## config.mk

```make
export PLATFORM = asap7
export DESIGN_NAME = ysyx_25070198_bus_arbiter
export DESIGN_NICKNAME = d
export VERILOG_FILES = /design/src/rtl/ysyx_25070198_bus_pkg.sv /design/src/rtl/ysyx_25070198_arb_perf.sv /design/src/rtl/ysyx_25070198_bus_arbiter.sv
export SDC_FILE = /design/constraint.sdc
export NUM_CORES = 1
export LEC_CHECK = 0
export ABC_AREA = 1
export BUFFER_PORTS_ARGS = -buffer_cell BUFx2_ASAP7_75t_R
export CORE_AREA = 1.5 1.5 14.3 14.5
export CORNER = BC
export DETAILED_ROUTE_END_ITERATION = 8
export DIE_AREA = 0 0 15.8 16
export PLACE_DENSITY = 0.87
export SYNTH_ARGS = -nofsm -noshare
export SYNTH_HDL_FRONTEND = slang
export SYNTH_SLANG_ARGS = --single-unit
```

## constraint.sdc

```tcl
# times in ps, capacitances in fF
create_clock -name clk -period 205 [get_ports clk]
set_input_delay 41 -clock clk [delete_from_list [all_inputs] [get_ports clk]]
set_output_delay 41 -clock clk [all_outputs]
set_load 1 [all_outputs]
```

## src/rtl/ysyx_25070198_bus_pkg.sv

```systemverilog
// Shared types and constants for the IFU/LSU memory bus arbiter.
// Optional feature macro in the top: YSYX_25070198_ARB_PERF_EN.
package ysyx_25070198_bus_pkg;

  localparam int AW_DEFAULT   = 32;
  localparam int DW_DEFAULT   = 32;
  localparam int MASK_W       = DW_DEFAULT / 8;
  localparam int PERF_CNT_W   = 32;

  localparam logic MST_IFU = 1'b0;
  localparam logic MST_LSU = 1'b1;

  typedef enum logic [1:0] {
    IDLE     = 2'd0,
    IFU_BUSY = 2'd1,
    LSU_BUSY = 2'd2
  } arb_state_t;

  // On a tie the master that did not win last time gets the bus.
  function automatic logic pick_master(input logic ifuReq,
                                       input logic lsuReq,
                                       input logic lastGrant);
    if (ifuReq && lsuReq) begin
      return ~lastGrant;
    end else if (lsuReq) begin
      return MST_LSU;
    end else begin
      return MST_IFU;
    end
  endfunction

endpackage

```

## src/rtl/ysyx_25070198_arb_perf.sv

```systemverilog
// Grant and contention counters for the bus arbiter; all counters wrap modulo 2^32.
// Instantiated by the top only when YSYX_25070198_ARB_PERF_EN is defined.
module ysyx_25070198_arb_perf
  import ysyx_25070198_bus_pkg::*;
(
  input  logic                  clk,
  input  logic                  rst,
  input  logic                  ifuGrant_i,
  input  logic                  lsuGrant_i,
  input  logic                  conflict_i,
  output logic [PERF_CNT_W-1:0] perfIfuCnt_o,
  output logic [PERF_CNT_W-1:0] perfLsuCnt_o,
  output logic [PERF_CNT_W-1:0] perfConfCnt_o
);

  logic [PERF_CNT_W-1:0] ifuCnt_q, ifuCnt_d;
  logic [PERF_CNT_W-1:0] lsuCnt_q, lsuCnt_d;
  logic [PERF_CNT_W-1:0] confCnt_q, confCnt_d;

  always_comb begin
    ifuCnt_d  = ifuCnt_q;
    lsuCnt_d  = lsuCnt_q;
    confCnt_d = confCnt_q;
    if (ifuGrant_i) ifuCnt_d = ifuCnt_q + 1'b1;
    if (lsuGrant_i) lsuCnt_d = lsuCnt_q + 1'b1;
    if (conflict_i) confCnt_d = confCnt_q + 1'b1;
  end

  always_ff @(posedge clk or negedge rst) begin
    if (!rst) begin
      ifuCnt_q  <= '0;
      lsuCnt_q  <= '0;
      confCnt_q <= '0;
    end else begin
      ifuCnt_q  <= ifuCnt_d;
      lsuCnt_q  <= lsuCnt_d;
      confCnt_q <= confCnt_d;
    end
  end

  assign perfIfuCnt_o  = ifuCnt_q;
  assign perfLsuCnt_o  = lsuCnt_q;
  assign perfConfCnt_o = confCnt_q;

endmodule

```

## src/rtl/ysyx_25070198_bus_arbiter.sv

```systemverilog
// Round-robin arbiter merging the IFU fetch port and LSU data port onto one memory port.
// Define YSYX_25070198_ARB_PERF_EN to enable the grant/contention performance counters.
module ysyx_25070198_bus_arbiter
  import ysyx_25070198_bus_pkg::*;
#(
  parameter int AW = AW_DEFAULT,
  parameter int DW = DW_DEFAULT
) (
  input  logic                  clk,
  input  logic                  rst,

  input  logic                  ifu_reqValid,
  input  logic [AW-1:0]         ifu_raddr,
  output logic                  ifu_respValid,
  output logic [DW-1:0]         ifu_rdata,

  input  logic                  lsu_reqValid,
  input  logic [AW-1:0]         lsu_addr,
  input  logic                  lsu_wen,
  input  logic [DW-1:0]         lsu_wdata,
  input  logic [DW/8-1:0]       lsu_wmask,
  output logic                  lsu_respValid,
  output logic [DW-1:0]         lsu_rdata,

  output logic                  mem_reqValid,
  output logic [AW-1:0]         mem_addr,
  output logic                  mem_wen,
  output logic [DW-1:0]         mem_wdata,
  output logic [DW/8-1:0]       mem_wmask,
  input  logic                  mem_respValid,
  input  logic [DW-1:0]         mem_rdata,

  output logic [PERF_CNT_W-1:0] perf_ifu_cnt,
  output logic [PERF_CNT_W-1:0] perf_lsu_cnt,
  output logic [PERF_CNT_W-1:0] perf_conf_cnt
);

  localparam int MW = DW / 8;

  arb_state_t    state_q, state_d;
  logic          lastGrant_q, lastGrant_d;
  logic [AW-1:0] addr_q, addr_d;
  logic          wen_q, wen_d;
  logic [DW-1:0] wdata_q, wdata_d;
  logic [MW-1:0] wmask_q, wmask_d;

  logic          grantValid;
  logic          grantMst;

  // A grant can only be taken from IDLE, which keeps one access outstanding at most.
  always_comb begin
    grantValid = (state_q == IDLE) && (ifu_reqValid || lsu_reqValid);
    grantMst   = pick_master(ifu_reqValid, lsu_reqValid, lastGrant_q);
  end

  always_ff @(posedge clk or negedge rst) begin
    if (!rst) begin
      state_q <= IDLE;
    end else begin
      state_q <= state_d;
    end
  end

  always_comb begin
    state_d = state_q;
    unique case (state_q)
      IDLE: begin
        if (grantValid) begin
          state_d = (grantMst == MST_LSU) ? LSU_BUSY : IFU_BUSY;
        end
      end
      IFU_BUSY, LSU_BUSY: begin
        if (mem_respValid) state_d = IDLE;
      end
      default: state_d = IDLE;
    endcase
  end

  // The payload is frozen at grant so the memory side never follows the masters' inputs.
  always_comb begin
    lastGrant_d = lastGrant_q;
    addr_d      = addr_q;
    wen_d       = wen_q;
    wdata_d     = wdata_q;
    wmask_d     = wmask_q;
    if (grantValid) begin
      lastGrant_d = grantMst;
      if (grantMst == MST_LSU) begin
        addr_d  = lsu_addr;
        wen_d   = lsu_wen;
        wdata_d = lsu_wdata;
        wmask_d = lsu_wmask;
      end else begin
        addr_d  = ifu_raddr;
        wen_d   = 1'b0;
        wdata_d = '0;
        wmask_d = '0;
      end
    end
  end

  always_ff @(posedge clk or negedge rst) begin
    if (!rst) begin
      lastGrant_q <= MST_IFU;
      addr_q      <= '0;
      wen_q       <= 1'b0;
      wdata_q     <= '0;
      wmask_q     <= '0;
    end else begin
      lastGrant_q <= lastGrant_d;
      addr_q      <= addr_d;
      wen_q       <= wen_d;
      wdata_q     <= wdata_d;
      wmask_q     <= wmask_d;
    end
  end

  // Responses are steered by state only, so a stray response in IDLE reaches nobody.
  always_comb begin
    mem_reqValid  = (state_q != IDLE);
    ifu_respValid = (state_q == IFU_BUSY) && mem_respValid;
    lsu_respValid = (state_q == LSU_BUSY) && mem_respValid;
    ifu_rdata     = ifu_respValid ? mem_rdata : '0;
    lsu_rdata     = lsu_respValid ? mem_rdata : '0;
  end

  assign mem_addr  = addr_q;
  assign mem_wen   = wen_q;
  assign mem_wdata = wdata_q;
  assign mem_wmask = wmask_q;

`ifdef YSYX_25070198_ARB_PERF_EN
  logic ifuGrant;
  logic lsuGrant;
  logic conflict;

  // With both requesting, at most one of them can ever be in service.
  assign ifuGrant = grantValid && (grantMst == MST_IFU);
  assign lsuGrant = grantValid && (grantMst == MST_LSU);
  assign conflict = ifu_reqValid && lsu_reqValid;

  ysyx_25070198_arb_perf u_perf (
    .clk          (clk),
    .rst          (rst),
    .ifuGrant_i   (ifuGrant),
    .lsuGrant_i   (lsuGrant),
    .conflict_i   (conflict),
    .perfIfuCnt_o (perf_ifu_cnt),
    .perfLsuCnt_o (perf_lsu_cnt),
    .perfConfCnt_o(perf_conf_cnt)
  );
`else
  assign perf_ifu_cnt  = '0;
  assign perf_lsu_cnt  = '0;
  assign perf_conf_cnt = '0;
`endif

endmodule

```

### Word level (Yosys, flattened, before mapping)

Index checks and enable logic that the tools add are counted.

* flip-flop bits (word level): 72
* logic and storage cells: 32
* output and inout port bits: 232

* eq/ne operators: 4
* bitwise logic cells: 1
* reduce and logical (&&, ||, !) cells: 9
* multiplexer cells: 12

Operator list (count)
* $mux W32: 4
* $mux W2: 3
* $logic_and A1 B1 Y1: 4
* $mux W4: 1
* $ne A2 B2 Y1 const B: 2
* $pmux W2 S2: 1
* $mux W1: 3
* $eq A2 B1 Y1 const B: 1
* $eq A2 B2 Y1 const B: 1
* $logic_not A2 Y1: 1
* $reduce_and A2 Y1: 1
* $reduce_bool A2 Y1: 1
* $reduce_or A2 Y1: 1
* $logic_or A1 B1 Y1: 1
* $not A1 Y1: 1

### Logic depth before layout (Yosys ltp)

Gate-level depths: netlist of run 1.

* depth after elaboration: 5
* mapped depth: 7
* mapped depth without buffers: 4

### Worst setup path after synthesis of run 1

Ideal clock, no wire load.

* path type: flip-flop to output port
* from: register state_q[1]
* to: output port lsu_rdata[22]
* data required time: 164.0 ps
* stages on the path, launching flop included: 6
* arrival: 128.5 ps
* setup slack: 35.5 ps
* buffers on the path: 1
* cells stage by stage: DFFASRHQNx1 > INVx1 > NAND2x1 > NOR2x1 > BUFx2 > AND2x2

* cells in the longest elaborated chain, start to end: 3

RTL lines
* from (decl): line ysyx_25070198_bus_arbiter.sv:40 `arb_state_t state_q, state_d;`
* from (signal assigned): line ysyx_25070198_bus_arbiter.sv:60 `state_q <= state_d;`
* $eq A2 B2 Y1: line ysyx_25070198_bus_arbiter.sv:122 `lsu_respValid = (state_q == LSU_BUSY) && mem_respValid;`
* $logic_and A1 B1 Y1: line ysyx_25070198_bus_arbiter.sv:122
* net lsu_respValid: line ysyx_25070198_bus_arbiter.sv:22 `output logic lsu_respValid,`
* $mux W32: line ysyx_25070198_bus_arbiter.sv:124 `lsu_rdata = lsu_respValid ? mem_rdata : '0;`
* to (decl): line ysyx_25070198_bus_arbiter.sv:23 `output logic [DW-1:0] lsu_rdata,`

The timed path passes the listed nets, and every way through them passes these cells.

### Final worst setup path of run 1

* from: register state_q[1]
* to: output port lsu_rdata[0]

* cells in the longest elaborated chain, start to end: 3

RTL lines (line)
* $eq A2 B2 Y1: ysyx_25070198_bus_arbiter.sv:122
* $logic_and A1 B1 Y1: ysyx_25070198_bus_arbiter.sv:122
* $mux W32: ysyx_25070198_bus_arbiter.sv:124

Every way passes these cells.

==> impl_results.md, run 1 <==
* Logic pwr share at between 50% and 60%
* Failing checks: negative setup slack
* Crit. End Element: output pin
* Initial Util at ~44%
* Ys Warns at 1
* Non-Filler Instances at 1059
* Startpoint Class: register
* Final slew viol count at 0
* First-pass GRT wire length at around 3200 um
* DP HPWL at 1710 um
* M4 wire len at between 400 and 500 um
* Sequential power share at ~29%
* M2 WL at between 600 and 700 um
* Chip width at around 16 um
* CTS buffer count at 9
* Register bit total from synthesis at 72
* Commonest cells after routing, fill and taps aside: 241 x BUFx2, 173 x OAI21x1, 112 x INVx1
* Hold depth at 3
* Sw frac at ~43%
* Placed instance count at just over 1000
* Layout cell share with drive strength beyond 1 at between 40% and 50%
* Cell Area, Synth at slightly above 70 sq um
* Max-Cap Viols at 0
* R2R Setup Slk at 12 ps
* Commonest non-fill, non-tap cell in the layout: BUFx2
* Status: complete, but fails checks
* Worst R2R Path Depth at 8
* Clock transition at path regs at approximately 18 ps
* Final nets at between 1000 and 1500
* Hold EP: mem_wdata[5]
* Vias at ~6000
* Max Freq at 4.39 GHz
* WP data required at roughly 160 ps
* Residual DRC at 0
* Critical Path AT at between 150 and 200 ps
* Critical hold path startpoint: lsu_wdata[5]
* TritonRoute pass-1 iters at 3
* Number of global-route vias before repair at a little under 6000
* Leak Pwr at approximately 54 nW
* P_sw at 0.00147 W
* Fillers at approximately 810
* GPL Wtd Cong at about 0.57
* Max Buffers Root-to-Sink at 2
* Ports at 370
* HP Class: input pin to register
* Diode count at 0
* Internal power at between 0.0015 and 0.002 W
* CP Class: register to output pin
* CP Max Fanout at 8
* GRT Total Usage at roughly a tenth
* DR top layer: M5
* Avg Cell Area, Syn at between 0.1 and 0.15 sq um
* Final Hold Vio Count at 0
* Via/cell ratio at around 5.8
* Worst VDD drop at 8620 uV
* Clock Sinks at 72
* Largest net degree at the start of global routing at 61
* Routed WL at between 2000 and 2500 um
* Design area at around 100 sq um
* Synth cell types at 18
* Post-Synthesis Cells at around 600
* Tot Pwr at 0.00343 W
* Setup WS post-layout at -22.9 ps
* Std cell rows at 47
* IO Port Bufs at 273
* Clock latency on the worst-skew pair at between 40 and 50 ps
* H-Tree Depth at 3
* Die height at between 15 and 20 um
* PwrDens at about 33000 nW/um^2
* Root Buffer: BUFx4
* Overflow after GRT at 0
* Core box area at around 160 sq um
* Final period utilization at 111%
* Share of the synthesized area in the top cell type at 38.0%
* Part of the power in the clock network at between 10% and 20%
* R2r startpoint: state_q[0]
* TritonCTS clock tree: done
* Final ANT Viol Nets at 0
* Period minus WS final at approximately 230 ps
* Setup Viol. Count Final at between 60 and 70
* Max-slew headroom at 53.5%
* Register area share after synthesis at between 30% and 40%
* RSZ-0062 raised after global routing: yes
* Setup Skew at 3.06 ps
* Iteration-0 DRC Markers at 55
* Synth area leaders: DFFASRHQNx1 38%, OAI21x1 28%, BUFx2 12%
* Setup tns final at -1271 ps
* M3 wire length at 957 um
* Die footprint at 253 sq um
* Worst slew pin tran at approximately 150 ps
* Area grow syn2layout at 43.8%
* Worst r2r dst: mem_wdata[18]
* Area post-placement at 94.0 sq um
* Synth area leader: DFFASRHQNx1
* Average routed wire per standard cell at between 2 and 2.5 um
==> cell families (layout without fill, tap and decap cells) <==
kind of cell    count (synthesis)  in the layout  synth area share [%]
simple gates                  106            106                  13.2
flops                          72             72                  38.0
other cells                     2            168                 0.122
buf+inv                       243            445                  20.5
compound gates                174            174                  28.2
==> final cells by class <==
type / count / area, sq um / share of cell area, %
multi-input cells: 280 / 31.9 / 30.9
inverters: 113 / 4.96 / 4.80
flip-flops and latches: 72 / 27.3 / 26.4
clock inverters: 3 / 0.277 / 0.268
tie cells: 168 / 7.35 / 7.11
repair buffers: 316 / 27.3 / 26.4
clock buffers: 13 / 1.57 / 1.52
well taps: 94 / 2.74 / 2.65
==> power groups by stage <==
stage                     Sequential (W)  Clock [W]  Combinational [W]
after CTS                        0.00100   0.000398            0.00198
after detailed placement         0.00102          0            0.00187
after floorplan                  0.00101          0            0.00134
final                            0.00100   0.000393            0.00204
after global routing             0.00101   0.000414            0.00214
after global placement           0.00102          0            0.00186
==> worst max-delay path by stage <==
stage               depth (start not counted)  slack [ps]  startpoint            end
floorplan                                   5          35  state_q[1]  lsu_rdata[22]
global placement                            6          20  state_q[1]  lsu_rdata[10]
detailed placement                          6          18  state_q[1]  lsu_rdata[10]
CTS                                         6         -22  state_q[1]  lsu_rdata[31]
global route                                6         -32  state_q[1]  lsu_rdata[14]
finish                                      6         -23  state_q[1]   lsu_rdata[0]
==> synthesized netlist by cell type <==
cell,n
BUFx4f,3
TIELOx1,1
AND3x1,1
NAND2x1,4
BUFx6f,2
INVx1,112
BUFx2,121
AOI21x1,1
NOR2x2,2
OR3x1,1
AND2x2,64
OAI21x1,173
NAND3x1,1
NOR2x1,33
TIEHIx1,1
INVx2,1
DFFASRHQNx1,72
BUFx3,4
==> state kept, by name (all words and copies together), names as in the netlist <==
register / flops
lastGrant_q: 1
mem_addr: 32
mem_wdata: 32
mem_wen: 1
mem_wmask: 4
state_q: 2
==> critical path: stages (launching register included) <==
cell         delay [ps]
DFFASRHQNx1          44
INVx1                11
NAND2x1              16
NOR2x2               17
BUFx4f               20
AND2x2               17
BUFx2                13
==> stage by stage <==
stage	hold slack [ps]	util [%]	worst slack [ps]
2_1_floorplan	24.1	-	35.5
6_report	2.60	63.9	-22.9
3_3_place_gp	44.1	58.2	20.4
3_5_place_dp	44.4	58.2	18.5
4_1_cts	0.495	62.0	-22.4
5_1_grt	0.0623	63.9	-31.6
==> layer usage <==
layer	track usage, %	vias up
M1	-	2284
M2	18.7	3039
M3	18.3	589
M4	7.17	190
M5	5.32	0
M6	0	0
M7	0	-
==> repair_timing <==
action                                  4_1_cts  5_1_grt
setup buffers                                 4        4
hold buffers                                  1        9
cloned                                        5        2
endpoints found under the setup margin       66       67
hold endpoints to repair                     12        9
pin swaps                                    10        6
gates resized for setup                      88       46
Power figures use the tool's default switching activity.
==> run 2: changes to the inputs <==
--- a/config.mk
+++ b/config.mk
@@ -12,6 +12,7 @@
 export DETAILED_ROUTE_END_ITERATION = 8
 export DIE_AREA = 0 0 15.8 16
 export PLACE_DENSITY = 0.87
+export SETUP_SLACK_MARGIN = 5.0
 export SYNTH_ARGS = -nofsm -noshare
 export SYNTH_HDL_FRONTEND = slang
 export SYNTH_SLANG_ARGS = --single-unit
==> run 2 against run 1 <==
  * The flow still finishes with violations (negative setup slack)
  * Maximum frequency increased by 0.50%
  * First-iteration DRC count is 15% higher
  * Worst hold slack better by 0.10 ps
  * Sequential share of layout area decreased by 0.20 points
  * Die area unchanged
  * Clock power about the same
  * Wire length is 0.14% lower
  * Critical endpoint is now lsu_rdata[14]
  * Largest cell class unchanged
==> impl_results.md, run 2 (synthesis gave the netlist of run 1 again) <==
* Status: complete, but fails checks
* Failing checks: negative setup slack
* Commonest cells after routing, fill and taps aside: 230 x BUFx2, 173 x OAI21x1, 112 x INVx1
* Die height at 16 um (unchanged)
* Max Buffers Root-to-Sink at 2 (unchanged)
* M3 wire length at 953 um (-0.42%)
* Die footprint at 253 sq um (unchanged)
* Number of global-route vias before repair at 5884 (-0.034%)
* Final core occ at 64.4% (+0.48 points)
* Max-Cap Viols at 0 (unchanged)
* Chip width at 15.8 um (unchanged)
* Period minus WS final at 227 ps (-1.13 ps)
* Ports at 370 (unchanged)
* Worst R2R Path Depth at 8 (unchanged)
* RSZ-0062 raised after global routing: yes
* Setup Skew at 3.07 ps (+0.0122 ps)
* Final nets at 1096 (-0.18%)
* GPL Wtd Cong at 0.572 (unchanged)
* TritonCTS clock tree: done
* Setup Viol. Count Final at 66 (unchanged)
* Max-slew headroom at 55.2% (+1.7 points)
* Area grow syn2layout at 44.8%
* Commonest non-fill, non-tap cell in the layout: BUFx2
* PwrDens at 33100 nW/um^2 (-0.25%)
* GRT Total Usage at 9.94% (-0.030 points)
* CTS buffer count at 9 (unchanged)
* Std cell rows at 47 (unchanged)
* Routed WL at 2210 um (-0.14%)
* Final period utilization at 111% (-0.55 points)
* Residual DRC at 0 (unchanged)
* R2R Setup Slk at 15 ps (+3 ps)
* GR M2 Demand/Resource at 18.7% (about the same)
* Vias at 6059 (-0.70%)
* DP HPWL at 1710 um (unchanged)
* First-pass GRT wire length at 3200 um (-0.28%)
* Clock latency on the worst-skew pair at 47 ps (about the same)
* Most Crowded Layer GR: M2
* Initial Util at 44.5% (unchanged)
* Crit. End Element: output pin
* Core box area at 162 sq um (unchanged)
* Layout cell share with drive strength beyond 1 at 41.5% (-0.12 points)
* Leak Pwr at 55.3 nW (+2.5%)
* M4 wire len at 407 um (+1.5%)
* Clock transition at path regs at 18 ps (about the same)
* Max Freq at 4.41 GHz (+0.50%)
* Average routed wire per standard cell at 2.09 um (about the same)
* Overflow after GRT at 0 (unchanged)
* Clock Sinks at 72 (unchanged)
* Final slew viol count at 0 (unchanged)
* IO Port Bufs at 273 (unchanged)
* Root Buffer: BUFx4
* Hold depth at 3 (unchanged)
* WP data required at 164 ps (about the same)
* HP Class: input pin to register
* TritonRoute pass-1 iters at 3 (unchanged)
* Final Hold Vio Count at 0 (unchanged)
* Setup tns final at -1164 ps (+107 ps)
* Worst slew pin tran at 143 ps (-5.56 ps)
* M2 WL at 653 um (-0.91%)
* Worst VDD drop at 8620 uV (about the same)
* Critical Path AT at 186 ps (about the same)
* Tot Pwr at 0.00345 W (+0.50%)
* Via/cell ratio at 5.73 (-0.52%)
* Diode count at 0 (unchanged)
* H-Tree Depth at 3 (unchanged)
* Final ANT Viol Nets at 0 (unchanged)
* CP Max Fanout at 8 (unchanged)
* GR Util M3 at 18.1% (-0.22 points)
* M4 Use GR at 7.29% (+0.13 points)
* Iteration-0 DRC Markers at 63 (+15%)
* CP Class: register to output pin
* Largest net degree at the start of global routing at 61 (unchanged)
* Setup WS post-layout at -21.8 ps (+1.13 ps)
* Startpoint Class: register
-- run 2: metrics by stage --
step,setup WS (ps),instance area [sq um],hold slack (ps),cells
finish,-21.8,104,2.70,1057
global route,-31.5,104,0.0623,1057
CTS,-22.4,101,0.495,1044
detailed placement,18.5,94.0,44.4,1018
global placement,20.4,94.0,44.1,1018
floorplan,35.5,79.2,24.1,763
-- run 2: final cells by class --
cell class / count / area, sq um
Sequential cell: 72 / 27.3
Multi-Input combinational cell: 280 / 32.3
Inverter: 113 / 4.96
Fill cell: 783 / 57.6
Clock inverter: 3 / 0.277
Clock buffer: 13 / 1.57
Tie cell: 168 / 7.35
Tap cell: 94 / 2.74
Timing Repair Buffer: 314 / 27.6
-- run 2: path summary, 6_finish.rpt --
path	from	to
worst max-delay path	state_q[1]	lsu_rdata[14]
worst min-delay path	lsu_wdata[5]	mem_wdata[5]
worst max register to register	state_q[1]	mem_wdata[29]
worst min register to register	mem_wdata[0]	mem_wdata[0]
max in group asynchronous	rst	mem_wdata[25]
min in group asynchronous	rst	mem_wdata[4]
-- run 2: power breakdown --
group / total [W] / leakage (nW) / internal, W / switching (W)
clock network: 0.000393 / 1.47 / 0.000197 / 0.000196
registers: 0.00100 / 8.12 / 0.000914 / 0.0000861
logic: 0.00205 / 45.7 / 0.000866 / 0.00119
-- run 2: repair_timing --
action | in CTS | in global routing
resized for setup | 109 | 48
cloned | 5 | 1
setup buffers | 4 | 4
setup endpoints to repair | 66 | 67
hold buffers | 1 | 9
endpoints found under the hold margin | 12 | 9
pin swaps | 11 | 15
-- run 2: critical path: stages, from the launching register on --
cell and delay [ps]:
DFFASRHQNx1 44, INVx1 11, NAND2x1 16, NOR2x2 17, BUFx6f 19, AND2x2 16, BUFx2 14
-- run 2: routing by layer --
| metal | up-vias | share of wire, % |
|---|---|---|
| M1 | 2280 | - |
| M2 | 3017 | 30 |
| M3 | 570 | 43 |
| M4 | 192 | 18 |
| M5 | 0 | 8.7 |
| M6 | 0 | 0 |
| M7 | - | 0 |
==> run 3: changes to the inputs <==
--- a/config.mk
+++ b/config.mk
@@ -9,10 +9,13 @@
 export BUFFER_PORTS_ARGS = -buffer_cell BUFx2_ASAP7_75t_R
 export CORE_AREA = 1.5 1.5 14.3 14.5
 export CORNER = BC
+export CTS_BUF_LIST = BUFx4_ASAP7_75t_R
 export DETAILED_ROUTE_END_ITERATION = 8
 export DIE_AREA = 0 0 15.8 16
 export PLACE_DENSITY = 0.87
+export RECOVER_POWER = 25
 export SETUP_SLACK_MARGIN = 5.0
+export SLEW_MARGIN = 20
 export SYNTH_ARGS = -nofsm -noshare
 export SYNTH_HDL_FRONTEND = slang
 export SYNTH_SLANG_ARGS = --single-unit
==> run 3 against run 2 <==
  * The flow still finishes with violations (negative setup slack)
  * Design area is essentially flat
  * Via count rose by 1.3%
  * Combinational power hardly changed
  * Largest cell class unchanged
  * Largest power group unchanged
==> impl_results.md, run 3 (synthesis gave the netlist of run 1 again) <==
* Setup WS post-layout at -22.3 ps (-0.482 ps)
* Setup Viol. Count Final at 66 (unchanged)
* M3 wire length at 953 um (unchanged)
* Startpoint Class: register
* Die footprint at 253 sq um (unchanged)
* Clock latency on the worst-skew pair at 47 ps (about the same)
* Die height at 16 um (unchanged)
* M4 wire len at 412 um (+1.2%)
* Max Freq at 4.40 GHz (-0.21%)
* Max-Cap Viols at 0 (unchanged)
* Internal power at 0.00191 W (-3.2%)
* Largest net degree at the start of global routing at 61 (unchanged)
* Worst r2r dst: mem_wdata[27]
* Overflow after GRT at 0 (unchanged)
* CP Class: register to output pin
* GRT Total Usage at 9.88% (-0.065 points)
* Final Hold Vio Count at 0 (unchanged)
* Average routed wire per standard cell at 2.08 um (-0.25%)
* Residual DRC at 0 (unchanged)
* Commonest non-fill, non-tap cell in the layout: BUFx2
* Final nets at 1102 (+0.55%)
* Root Buffer: BUFx4
* DR top layer: M5
* Final period utilization at 111% (+0.24 points)
* Core box area at 162 sq um (unchanged)
* Tot Pwr at 0.00338 W (-1.8%)
* Part of the power in the clock network at 9.7% (-1.7 points)
* Diode count at 0 (unchanged)
* Worst R2R Path Depth at 8 (unchanged)
* Max Buffers Root-to-Sink at 2 (unchanged)
* Final ANT Viol Nets at 0 (unchanged)
* Max-slew headroom at 32.5% (-23 points)
* CP Max Fanout at 8 (unchanged)
* Worst slew pin tran at 216 ps (+72.8 ps)
* Worst VDD drop at 8510 uV (-1.2%)
* RSZ-0062 raised after global routing: yes
* Design area at 104 sq um (about the same)
* Vias at 6137 (+1.3%)
* Sequential power share at 29.6% (+0.6 points)
* Failing checks: negative setup slack
* R2R Setup Slk at 16 ps (about the same)
* DP HPWL at 1710 um (unchanged)
* Clock transition at path regs at 19 ps (about the same)
* R2r startpoint: state_q[1]
* Via/cell ratio at 5.77 (+0.72%)
* Worst setup path startpoint: state_q[1]
* Final core occ at 64.4% (about the same)
* Std cell rows at 47 (unchanged)
* Clock Sinks at 72 (unchanged)
* CTS buffer count at 9 (unchanged)
* Period minus WS final at 227 ps (+0.482 ps)
* TritonRoute pass-1 iters at 3 (unchanged)
* Critical hold path startpoint: lsu_wdata[20]
* Leak Pwr at 55.1 nW (-0.41%)
* Layout cell share with drive strength beyond 1 at 41.9% (+0.36 points)
* P_sw at 0.00147 W (about the same)
* Commonest cells after routing, fill and taps aside: 236 x BUFx2, 173 x OAI21x1, 112 x INVx1
* PwrDens at 32500 nW/um^2 (-1.8%)
* Number of global-route vias before repair at 5859 (-0.42%)
* HP Class: input pin to register
* Initial Util at 44.5% (unchanged)
* Sw frac at 43.4% (+0.82 points)
* Hold EP: mem_wdata[20]
* Critical Path AT at 186 ps (about the same)
* Hold depth at 3 (unchanged)
* TritonCTS clock tree: done
* Routed WL at 2210 um (+0.32%)
* Setup tns final at -1195 ps (-30.9 ps)
* WP data required at 164 ps (about the same)
* Status: complete, but fails checks
* Iteration-0 DRC Markers at 49 (-22%)
* GPL Wtd Cong at 0.572 (unchanged)
* Setup Skew at 3.32 ps (+0.252 ps)
* H-Tree Depth at 3 (unchanged)
* First-pass GRT wire length at 3180 um (-0.59%)
* M2 WL at 653 um (unchanged)
* Crit. End Element: output pin
* Final slew viol count at 0 (unchanged)
* Logic pwr share at 60.7% (+1.1 points)
* IO Port Bufs at 273 (unchanged)
* Area grow syn2layout at 44.8% (about the same)
* Area post-placement at 94.0 sq um (unchanged)
* WHS at 2.48 ps (-0.217 ps)
* Chip width at 15.8 um (unchanged)
* Ports at 370 (unchanged)
[run 3: cell count changes in the layout (fill, tap and decap cells not counted)]
cell / previous run / this run
BUFx6f: 51 / 50
BUFx2: 230 / 236
BUFx8: 2 / 0
BUFx12: 1 / 0
BUFx4: 9 / 10
INVx2: 1 / 4
[run 3: how the worst max path moves through the flow]
stage / to / slack [ps] / cells past startpoint
global route: lsu_rdata[14] / -31 / 6
floorplan: lsu_rdata[22] / 35 / 5
finish: lsu_rdata[14] / -22 / 6
global placement: lsu_rdata[10] / 20 / 6
detailed placement: lsu_rdata[10] / 18 / 6
CTS: lsu_rdata[31] / -22 / 6
[run 3: per-layer routing]
metal / up-vias / GRT usage [%]
M1: 2292 / -
M2: 3056 / 18.6
M3: 595 / 17.9
M4: 194 / 7.31
M5: 0 / 5.29
M6: 0 / 0
M7: - / 0
[run 3: layout make-up]
cell class / instances / area (sq um)
Fill cell: 784 / 57.6
Timing Repair Buffer: 320 / 28.0
Tap cell: 94 / 2.74
Multi-Input combinational cell: 280 / 32.3
Inverter: 113 / 4.96
Clock buffer: 10 / 1.02
Sequential cell: 72 / 27.3
Tie cell: 168 / 7.35
Clock inverter: 6 / 0.452
[run 3: repair_timing]
action	CTS	global route
hold buffers	1	15
setup endpoints to repair	66	67
gates cloned	5	1
endpoints found under the hold margin	12	15
gates resized for setup	109	48
setup buffers	4	4
pin swaps	11	15
[run 3: critical path, cell delays in order, from the launching register on]
cell         delay (ps)
DFFASRHQNx1          44
INVx1                11
NAND2x1              16
NOR2x2               18
BUFx6f               19
AND2x2               16
BUFx2                13
[run 3: stage by stage]
stage	worst slack [ps]	instances
after global routing	-31.4	1063
after CTS	-22.3	1044
after global placement	20.4	1018
after detailed placement	18.5	1018
after floorplan	35.5	763
final	-22.3	1063
[run 3: power by group through the flow]
stage / combinational (W) / clock (W) / sequential (W)
detailed placement: 0.00187 / 0 / 0.00102
global route: 0.00216 / 0.000350 / 0.00101
CTS: 0.00199 / 0.000334 / 0.00100
floorplan: 0.00134 / 0 / 0.00101
global placement: 0.00186 / 0 / 0.00102
finish: 0.00205 / 0.000329 / 0.00100
